$ cat src/rtl/bof_pkg.sv
// bof_pkg: op encoding, range-entry type, tracker states and excluded base registers for bof_range_guard
package bof_pkg;
   localparam int BOF_AW_MAX = 64;
   localparam logic [4:0] BOF_REG_SP = 5'd2;
   localparam logic [4:0] BOF_REG_FP = 5'd8;
   typedef enum logic [1:0] {OP_OTHER, OP_STORE, OP_LOAD, OP_JALR} bof_op_e;
   typedef enum logic {IDLE, TRACK} bof_state_e;
   typedef struct packed {
      logic [BOF_AW_MAX-1:0] start;
      logic [BOF_AW_MAX-1:0] end_;
      logic                  valid;
   } bof_range_t;
endpackage

$ cat src/rtl/bof_range_table.sv
// bof_range_table: DEPTH-entry circular range store with parallel inclusive lookup and debug read port
module bof_range_table
   import bof_pkg::*;
#(
   parameter int ADDR_W = 32,
   parameter int DEPTH  = 8
) (
   input  logic                       clk_i,
   input  logic                       rst_ni,
   input  logic                       flush_i,
   input  logic                       wr_en_i,
   input  logic [ADDR_W-1:0]          wr_start_i,
   input  logic [ADDR_W-1:0]          wr_end_i,
   input  logic [ADDR_W-1:0]          lk_addr_i,
   output logic                       lk_hit_o,
   output logic [$clog2(DEPTH+1)-1:0] count_o,
   input  logic [$clog2(DEPTH)-1:0]   rd_idx_i,
   output logic [ADDR_W-1:0]          rd_start_o,
   output logic [ADDR_W-1:0]          rd_end_o
);
   localparam int CW = $clog2(DEPTH+1);
   localparam int PW = $clog2(DEPTH);
   bof_range_t tbl_q [DEPTH];
   logic [PW-1:0] wr_ptr_q;
   logic [BOF_AW_MAX-1:0] lk_addr;
   assign lk_addr = BOF_AW_MAX'(lk_addr_i);
   // Entry writes with pointer wrap (oldest overwritten) and saturating occupancy; flush drops every entry
   always_ff @(posedge clk_i or negedge rst_ni) begin
      if (!rst_ni) begin
         for (int i = 0; i < DEPTH; i++) tbl_q[i] <= '0;
         wr_ptr_q <= '0;
         count_o <= '0;
      end else if (flush_i) begin
         for (int i = 0; i < DEPTH; i++) tbl_q[i].valid <= 1'b0;
         wr_ptr_q <= '0;
         count_o <= '0;
      end else if (wr_en_i) begin
         tbl_q[wr_ptr_q] <= '{start: BOF_AW_MAX'(wr_start_i), end_: BOF_AW_MAX'(wr_end_i), valid: 1'b1};
         wr_ptr_q <= wr_ptr_q + PW'(1);
         count_o <= (count_o == CW'(DEPTH)) ? count_o : count_o + CW'(1);
      end
   end
   // Parallel inclusive compare against every valid entry
   always_comb begin
      lk_hit_o = 1'b0;
      for (int i = 0; i < DEPTH; i++)
         lk_hit_o = lk_hit_o | (tbl_q[i].valid && lk_addr >= tbl_q[i].start && lk_addr <= tbl_q[i].end_);
   end
   assign rd_start_o = tbl_q[rd_idx_i].valid ? tbl_q[rd_idx_i].start[ADDR_W-1:0] : '0;
   assign rd_end_o   = tbl_q[rd_idx_i].valid ? tbl_q[rd_idx_i].end_[ADDR_W-1:0] : '0;
endmodule

$ cat src/rtl/bof_range_guard.sv
// bof_range_guard: tracks contiguous non-stack store runs, records long ones, flags loads into them.
// Macro BOF_TAINT_EN adds the load->JALR taint register driving crash_o/alert_o; otherwise both are tied low.
module bof_range_guard
   import bof_pkg::*;
#(
   parameter int ADDR_W  = 32,
   parameter int DEPTH   = 8,
   parameter int MIN_RUN = 32,
   parameter int TIMEOUT = 10
) (
   input  logic                       clk_i,
   input  logic                       rst_ni,
   input  logic                       flush_i,
   input  logic                       valid_i,
   input  logic [1:0]                 op_i,
   input  logic [2:0]                 size_i,
   input  logic [4:0]                 rs1_i,
   input  logic [ADDR_W-1:0]          addr_i,
   output logic                       hit_o,
   output logic                       crash_o,
   output logic                       alert_o,
   output logic [$clog2(DEPTH+1)-1:0] count_o,
   input  logic [$clog2(DEPTH)-1:0]   rd_idx_i,
   output logic [ADDR_W-1:0]          rd_start_o,
   output logic [ADDR_W-1:0]          rd_end_o
);
   localparam logic [7:0] TMO = 8'(TIMEOUT);
   bof_state_e state_q, state_d;
   logic [ADDR_W-1:0] start_q, next_q, run_q, sz, nxt_sum, run_sum, run_sat, act_end;
   logic [7:0] timer_q;
   logic nxt_ovf, run_ovf, qs, tick, contig, close, rec, tbl_hit, is_ld;
   assign sz = ADDR_W'(size_i);
   assign {nxt_ovf, nxt_sum} = {1'b0, next_q} + {1'b0, sz};
   assign {run_ovf, run_sum} = {1'b0, run_q} + {1'b0, sz};
   assign run_sat = run_ovf ? '1 : run_sum;
   assign act_end = next_q - ADDR_W'(1);
   assign qs = valid_i && op_i == OP_STORE && rs1_i != BOF_REG_SP && rs1_i != BOF_REG_FP;
   assign tick = valid_i && op_i != OP_STORE;
   assign contig = state_q == TRACK && addr_i == next_q && !nxt_ovf;
   assign close = state_q == TRACK && ((qs && !contig) || (tick && timer_q <= 8'd1));
   assign rec = close && run_q >= ADDR_W'(MIN_RUN);
   // Tracker state register
   always_ff @(posedge clk_i or negedge rst_ni) begin
      if (!rst_ni) state_q <= IDLE;
      else state_q <= flush_i ? IDLE : state_d;
   end
   // Any qualifying store (re)opens a run; a close without one returns to IDLE
   always_comb state_d = qs ? TRACK : close ? IDLE : state_q;
   // Run bookkeeping: extend on contiguous store, restart on a jump, count down on other ops
   always_ff @(posedge clk_i or negedge rst_ni) begin
      if (!rst_ni) begin
         start_q <= '0;
         next_q <= '0;
         run_q <= '0;
         timer_q <= '0;
      end else if (!flush_i) begin
         if (qs) begin
            start_q <= contig ? start_q : addr_i;
            next_q <= contig ? nxt_sum : addr_i + sz;
            run_q <= contig ? run_sat : sz;
            timer_q <= TMO;
         end else if (tick && state_q == TRACK) timer_q <= timer_q - 8'd1;
      end
   end
   // Load hit against committed entries or the still-open run
   always_comb begin
      is_ld = valid_i && op_i == OP_LOAD;
      hit_o = is_ld && (tbl_hit || (state_q == TRACK && addr_i >= start_q && addr_i <= act_end));
   end
   bof_range_table #(.ADDR_W(ADDR_W), .DEPTH(DEPTH)) u_table (
      .clk_i     (clk_i),
      .rst_ni    (rst_ni),
      .flush_i   (flush_i),
      .wr_en_i   (rec),
      .wr_start_i(start_q),
      .wr_end_i  (act_end),
      .lk_addr_i (addr_i),
      .lk_hit_o  (tbl_hit),
      .count_o   (count_o),
      .rd_idx_i  (rd_idx_i),
      .rd_start_o(rd_start_o),
      .rd_end_o  (rd_end_o)
   );
`ifdef BOF_TAINT_EN
   logic taint_q, jalr;
   assign jalr = valid_i && op_i == OP_JALR;
   // Taint follows the last load's hit; a JALR consumes it and fires the one-cycle crash pulse
   always_ff @(posedge clk_i or negedge rst_ni) begin
      if (!rst_ni) begin
         taint_q <= 1'b0;
         crash_o <= 1'b0;
         alert_o <= 1'b0;
      end else if (flush_i) begin
         taint_q <= 1'b0;
         crash_o <= 1'b0;
      end else begin
         crash_o <= jalr && taint_q;
         alert_o <= alert_o || (jalr && taint_q);
         taint_q <= is_ld ? hit_o : jalr ? 1'b0 : taint_q;
      end
   end
`else
   assign crash_o = 1'b0;
   assign alert_o = 1'b0;
`endif
endmodule

$ cat config.mk
export PLATFORM = asap7
export DESIGN_NAME = bof_range_guard
export DESIGN_NICKNAME = d
export VERILOG_FILES = /design/src/rtl/bof_pkg.sv /design/src/rtl/bof_range_table.sv /design/src/rtl/bof_range_guard.sv
export SDC_FILE = /design/constraint.sdc
export NUM_CORES = 2
export LEC_CHECK = 0
export ABC_AREA = 1
export BUFFER_PORTS_ARGS = -buffer_cell BUFx2_ASAP7_75t_R
export CELL_PAD_IN_SITES_DETAIL_PLACEMENT = 1
export CELL_PAD_IN_SITES_GLOBAL_PLACEMENT = 2
export CORE_ASPECT_RATIO = 0.9
export CORE_UTILIZATION = 40
export CORNER = TC
export CTS_BUF_LIST = BUFx4_ASAP7_75t_R
export CTS_CLUSTER_DIAMETER = 8
export DETAILED_ROUTE_END_ITERATION = 8
export GPL_ROUTABILITY_DRIVEN = 0
export PLACE_DENSITY = 0.78
export SYNTH_ARGS = -nofsm -noshare
export SYNTH_HDL_FRONTEND = slang
export SYNTH_SLANG_ARGS = --single-unit
$ cat constraint.sdc
# times in ps, capacitances in fF
create_clock -name clk_i -period 1387 [get_ports clk_i]
set_input_delay 0 -clock clk_i [delete_from_list [all_inputs] [get_ports clk_i]]
set_output_delay 0 -clock clk_i [all_outputs]
set_load 5 [all_outputs]
== After elaboration in Yosys (flattened, before gate mapping) ==
Cells that the tools add are included.
Word-level totals
  bits in registers: 1144
  input port bits: 49
  output and inout port bits: 71
Operators by class
  add/sub/neg operators: 7
  magnitude comparators: 23
  eq/ne operators: 8
  muxes and demuxes: 30
  bitwise gates (word level): 11
  reductions and logical operators: 44
Operators by type and width (number)
  1032-bit bitwise mux: 1
  904-bit 2-to-1 mux: 1
  32-bit by 64-bit >= comparator with 1-bit output: 8
  32-bit by 64-bit less-or-equal comparator with 1-bit output: 8
  129-bit binary-select mux with 3-bit select: 1
  129-bit demux with 3-bit select: 1
  97-bit 2-to-1 mux: 2
  32-bit 2-to-1 mux: 5
  129-bit 2-to-1 mux: 1
  32-bit by 3-bit adder with 33-bit output: 2
  32-bit by 3-bit adder with 32-bit output: 1
  32-bit == test: 1
  32-bit >= comparator: 1
  32-bit by 6-bit >= comparator with 1-bit output (second input constant): 1
  32-bit less-or-equal comparator: 1
  1-bit logical AND: 32
  32-bit by 1-bit subtractor with 32-bit output (second input constant): 1
  8-bit 2-to-1 mux: 2
  4-bit 2-to-1 mux: 3
  1-bit 2-to-1 mux: 11
  4-bit >= comparator (second input constant): 2
  8-bit by 1-bit less-or-equal comparator with 1-bit output (second input constant): 1
  3-bit inverter with 4-bit output: 2
  2-bit AND reduction: 4
  19 further kinds: 30

== Longest topological paths before layout ==
  depth in word-level cells: 12
  gate-level depth with buffers: 19

== Modules after synthesis ==
From an unflattened synthesis, not the netlist that was laid out.
Second synthesis, totals
  cell total of the unflattened synthesis: 6028
  area total of the unflattened synthesis: 757.023 µm²
By module, submodules not included
  bof_range_table: instances 1, cells an instance 4723, area an instance 604.370 µm², seq. area each 199.775 µm²
  bof_range_guard: instances 1, cells an instance 1305, area an instance 152.653 µm², seq. area each 39.803 µm²

== Worst setup path after synthesis ==
OpenSTA, ideal clock, no wires.
  path type: register -> register
  start: register run_q[0]
  end: register run_q[0]
  data arrival time: 504.4 ps
  data required time: 1378.2 ps
  path slack: 873.8 ps
  stages on the path, launching flop included: 19
  clock period less this slack: 513.2 ps
  cells stage by stage: DFFASRHQNx1 INVx1 NAND2x1 FAx1 FAx1 NOR3x1 NAND2x1 NOR2x1 AND2x2 NAND2x1 NOR2x1 NAND2x1 NOR2x1 AND3x1 BUFx2 INVx1 NAND2x1 OA21x2 AO22x1
Between the ends
  longest elaborated chain between the ends: 3
RTL lines
  start, declared: RTL line bof_range_guard.sv:29  | logic [ADDR_W-1:0] start_q, next_q, run_q, sz, nxt_sum, run_sum, run_sat, act_end;
  start signal, assigned: RTL line bof_range_guard.sv:60  | run_q <= contig ? run_sat : sz;
  32-bit by 3-bit adder with 33-bit output: RTL line bof_range_guard.sv:34  | assign {run_ovf, run_sum} = {1'b0, run_q} + {1'b0, sz};
  32-bit 2-to-1 mux: RTL line bof_range_guard.sv:35  | assign run_sat = run_ovf ? '1 : run_sum;
  32-bit 2-to-1 mux: RTL line bof_range_guard.sv:60
Every way passes these cells.
A chain may end at the register's enable or synchronous reset.

== Worst setup path in the final report ==
  start: register next_q[19]
  end: register u_table.tbl_q[161] (netlist bit)
Between the ends
  longest elaborated chain between the ends: 9
RTL lines
  start, declared: RTL line bof_range_guard.sv:29
  start signal, assigned: RTL line bof_range_guard.sv:59  | next_q <= contig ? nxt_sum : addr_i + sz;
  32-bit by 3-bit adder with 33-bit output or 32-bit == test (tied branches): RTL line bof_range_guard.sv:33, bof_range_guard.sv:39
  1-bit logical NOT or 1-bit logical AND (tied branches): RTL line bof_range_guard.sv:39  | assign contig = state_q == TRACK && addr_i == next_q && !nxt_ovf;
  1-bit logical AND: RTL line bof_range_guard.sv:39
  1-bit logical NOT: RTL line bof_range_guard.sv:40  | assign close = state_q == TRACK && ((qs && !contig) || (tick && timer_q <= 8'd1));
  1-bit logical AND: RTL line bof_range_guard.sv:40
  1-bit logical OR: RTL line bof_range_guard.sv:40
  1-bit logical AND: RTL line bof_range_guard.sv:40
  1-bit logical AND: RTL line bof_range_guard.sv:41  | assign rec = close && run_q >= ADDR_W'(MIN_RUN);
  2-bit AND reduction (no line)
  end signal, assigned by index: RTL line bof_range_table.sv:38  | tbl_q[wr_ptr_q] <= '{start: BOF_AW_MAX'(wr_start_i), end_: BOF_AW_MAX'(wr_end_i), valid: 1'b1};
  end, declared: RTL line bof_range_table.sv:23  | bof_range_t tbl_q [DEPTH];
Several ways; a longest one is shown, not always the timed one.

==> load_flow_metrics.sql <==
INSERT INTO impl_metrics (metric_group, metric, value, unit) VALUES
('synth', 'synth.cell_area', '747.4', 'um2'),
('cts', 'later_pin_clock_latency_in_the_skew_report', '131', 'ps'),
('drt', 'post-route-drc-count', '0', ''),
('floorplanning', 'fp.dieArea', '2046', 'um2'),
('placement', 'placed_cell_area', '766.6', 'um2'),
('synth', 'seq_area_frac_synth', '32.05', '%'),
('finish', 'final_core_utilization', '43.16', '%'),
('sta', 'clock.fmax', '1141', 'MHz'),
('outcome', 'outcome', 'finished, violations left', ''),
('worst_setup_path', 'worst_path_max_delay_cell', 'NOR2x2', ''),
('sta', 'finalSetupViolations', '0', ''),
('finish', 'layout.nets', '6749', ''),
('synth', 'synth.lib_cells_used.distinct', '46', ''),
('finish', 'nFillCells', '12250', ''),
('sta', 'timing.setup.tns', '0', 'ps'),
('grt', 'first_global_vias', '54050', ''),
('worst_setup_path', 'crit_buf_inv', '3', ''),
('finish', 'multi_input_area', '437.3', 'um2'),
('worst_setup_path', 'cp_max_stage_delay', '107', 'ps'),
('worst_setup_path', 'critical_path_peak_fanout', '43', ''),
('power', 'power.internal', '0.8106', 'mW'),
('synth', 'postSynthRegisterBits', '632', ''),
('synth', 'postSynthAreaPerCell', '0.1242', 'um2'),
('power', 'netSwitchingPower', '0.5829', 'mW'),
('sta', 'timing_max_transition_violations_final', '7', ''),
('cts', 'cts_made_buffers', '131', ''),
('floorplanning', 'floorplan.io_pins', '120', ''),
('sta', 'timing.slew.headroom', '-2.549', '%'),
('grt', 'grt_start_max_net_pins', '102', ''),
('worst_setup_path', 'timing.critical_path.to_type', 'register', ''),
('grt', 'grt_first_pass_wirelength', '37060', 'um'),
('drt', 'routedLengthm2', '10050', 'um'),
('power', 'clock_power_share', '32.9', '%'),
('power', 'vdd_drop_max', '0.5077', 'mV'),
('power', 'total_leakage_power', '593.7', 'nW'),
('synth', 'yosysWarnings', '1', ''),
('placement', 'placement.io_buffers', '117', ''),
('cts', 'cts_max_path_buffers', '3', ''),
('drt', 'detailroute.via_count', '62900', ''),
('outcome', 'failed_checks', 'slew limit', ''),
('floorplanning', 'core_area', '1856', 'um2'),
('drt', 'routed_wl', '26650', 'um'),
('placement', 'placed_cells', '6762', ''),
('power', 'power.share.sequential', '34.2', '%'),
('sta', 'hold_viol', '0', ''),
('worst_setup_path', 'timing.critical_path.cells', 'INVx1 -> AND5x1 -> NAND2x1 -> NOR3x1 -> NOR2x1 -> AO21x1 -> AO21x1 -> NOR2x2 -> NAND2x2 -> BUFx10 -> BUFx24 -> NAND2x1 -> OAI21x1', ''),
('sta', 'pin_slew_with_the_least_headroom_to_its_limit', '328.2', 'ps'),
('finish', 'final_cell_area', '801.0', 'um2'),
('finish', 'ff_latch_area', '239.6', 'um2'),
('floorplanning', 'die_y', '43.01', 'um'),
('min_path', 'holdCritPathClass', 'input port to async pin', ''),
('cts', 'cts.htree.levels', '4', ''),
('floorplanning', 'effective_utilization_at_floorplan', '40.27', '%'),
('drt', 'routed-wl-m3', '12780', 'um'),
('drt', 'drt_pass1_iterations', '5', ''),
('sta', 'layout_worst_path_cycle_share', '63.16', '%'),
('power', 'p_sw_share', '41.81', '%'),
('cts', 'clk_pin_slew', '17', 'ps'),
('finish', 'relative_area_change_from_synthesis_to_final_layout', '7.167', '%'),
('sta', 'fin_crit', '876.1', 'ps'),
('finish', 'layout_cells_excl_fill', '7148', ''),
('run', 'timing.max_cap.violations', '0', ''),
('drt', 'wl_m4', '3330', 'um'),
('floorplanning', 'die_width', '47.56', 'um'),
('cts', 'tritoncts', 'built', ''),
('worst_setup_path', 'worstPathArrival', '992', 'ps'),
('sta', 'finClkSkew', '10.44', 'ps'),
('power', 'pwr-share-comb', '32.9', '%'),
('placement', 'place.detailed.hpwl', '17340', 'um'),
('worst_setup_path', 'critical-path-top-delay-family', 'simple AND/OR/NAND/NOR gates', ''),
('drt', 'dr.first_iter.drc_count', '1177', '');
[through the flow]
stage / setup WS, ps / total power [mW] / hold WS (ps)
3_5_place_dp: 536.2 / 0.9248 / 22.12
4_1_cts: 595.9 / 1.390 / 0.1978
5_1_grt: 504.6 / 1.440 / 0.2593
3_3_place_gp: 550.0 / 0.9207 / 23.35
2_1_floorplan: 873.8 / 0.8447 / -21.16
6_report: 510.9 / 1.394 / 12.44
[metal layers]
metal	vias up	GRT usage, %	part of all wire, %
M1	21050	-	-
M2	36990	36.83	38
M3	4447	30.46	48
M4	403	5.047	12
M5	10	2.081	1.8
M6	4	0	0.034
M7	-	0.06474	0.056
[cells in the final DEF, fill, tap and decap left out, types with 59 or more instances in the layout]
| cell type | n |
|---|---|
| NOR2x1 | 266 |
| AOI22x1 | 217 |
| NAND2x1 | 675 |
| DFFASRHQNx1 | 632 |
| AND3x1 | 115 |
| BUFx3 | 75 |
| INVx1 | 720 |
| AO21x1 | 992 |
| AO22x1 | 78 |
| OR3x1 | 109 |
| OA21x2 | 114 |
| AOI21x1 | 123 |
| TIEHIx1 | 632 |
| XOR2x2 | 107 |
| BUFx2 | 287 |
| BUFx4 | 181 |
| OA211x2 | 59 |
| AND2x2 | 179 |
| OAI21x1 | 776 |
[power groups by stage]
| stage | sequential (mW) | combinational [mW] | clock (mW) |
|---|---|---|---|
| after floorplan | 0.441 | 0.404 | 0 |
| after global placement | 0.485 | 0.436 | 0 |
| after detailed placement | 0.485 | 0.440 | 0 |
| after CTS | 0.476 | 0.453 | 0.461 |
| after global routing | 0.479 | 0.476 | 0.485 |
| final | 0.477 | 0.458 | 0.459 |
[cell type report]
type | instances | share of cell area [%]
Sequential cell | 632 | 29.91
Clock buffer | 180 | 2.294
Clock inverter | 27 | 0.2020
Tie cell | 634 | 3.462
Multi-Input combinational cell | 4169 | 54.59
Timing Repair Buffer | 388 | 4.077
Inverter | 740 | 4.088
Tap cell | 378 | 1.376
[worst paths after layout]
check | depth (start not counted) | to | start
worst min-delay path | 8 | next_q[30] | rst_ni
worst max-delay path | 13 | u_table.tbl_q[161] | next_q[19]
min in group clk_i | 6 | start_q[9] | addr_i[9]
worst max register to register | 13 | u_table.tbl_q[161] | next_q[19]
worst min register to register | 1 | run_q[7] | run_q[7]
max in group asynchronous | 11 | u_table.tbl_q[132] | rst_ni
[worst min-delay path, cell delays in order]
cell   delay, ps
BUFx2         13
BUFx2         15
BUFx2         15
BUFx2         16
BUFx2         16
BUFx8         20
BUFx2         24
BUFx3         63
[timing repair]
item                                   CTS  global route
hold buffers                           175             1
setup buffers                            0             0
endpoints found under the hold margin  504             1
[state kept, by name, summed over array words and instances, names as in the netlist]
register	cells
u_table.wr_ptr_q	3
next_q	32
u_table.count_o	4
run_q	32
start_q	32
state_q	1
timer_q	8
u_table.tbl_q	520
[cells in the mapped netlist (all sizes together)]
library cell | count | area share [%]
AND2 | 179 | 2.1
AND3 | 115 | 1.3
AND4 | 27 | 0.37
AND5 | 30 | 0.49
AO21 | 994 | 12
AO22 | 78 | 1.4
AO221 | 4 | 0.078
AO32 | 8 | 0.12
AOI21 | 123 | 1.9
AOI211 | 7 | 0.16
AOI22 | 217 | 4.2
AOI221 | 12 | 0.33
BUF | 475 | 5.1
DFFASRHQN | 632 | 32
FA | 4 | 0.11
INV | 740 | 4.4
MAJ | 51 | 0.90
NAND2 | 687 | 8.1
NAND3 | 59 | 1.3
NOR2 | 276 | 3.3
NOR3 | 22 | 0.47
OA21 | 114 | 1.6
OA211 | 59 | 0.92
OA22 | 1 | 0.020
OA221 | 2 | 0.062
OAI21 | 776 | 12
OAI22 | 26 | 0.51
OR2 | 17 | 0.20
OR3 | 109 | 1.3
OR4 | 23 | 0.31
OR5 | 7 | 0.11
TIEHI | 1 | 0.0059
TIELO | 1 | 0.0059
XNOR2 | 33 | 0.71
XOR2 | 109 | 2.3
[cells by family after synthesis]
family | synth area share [%]
AO/OA/AOI/OAI | 35.03
flip-flops | 32.05
other | 0.01170
XOR/XNOR | 3.051
buffers and inverters | 9.436
adder cells (fa/ha/maj) | 1.005
AND/OR/NAND/NOR | 19.42
Note: power is estimated with default switching activity, not from simulation.
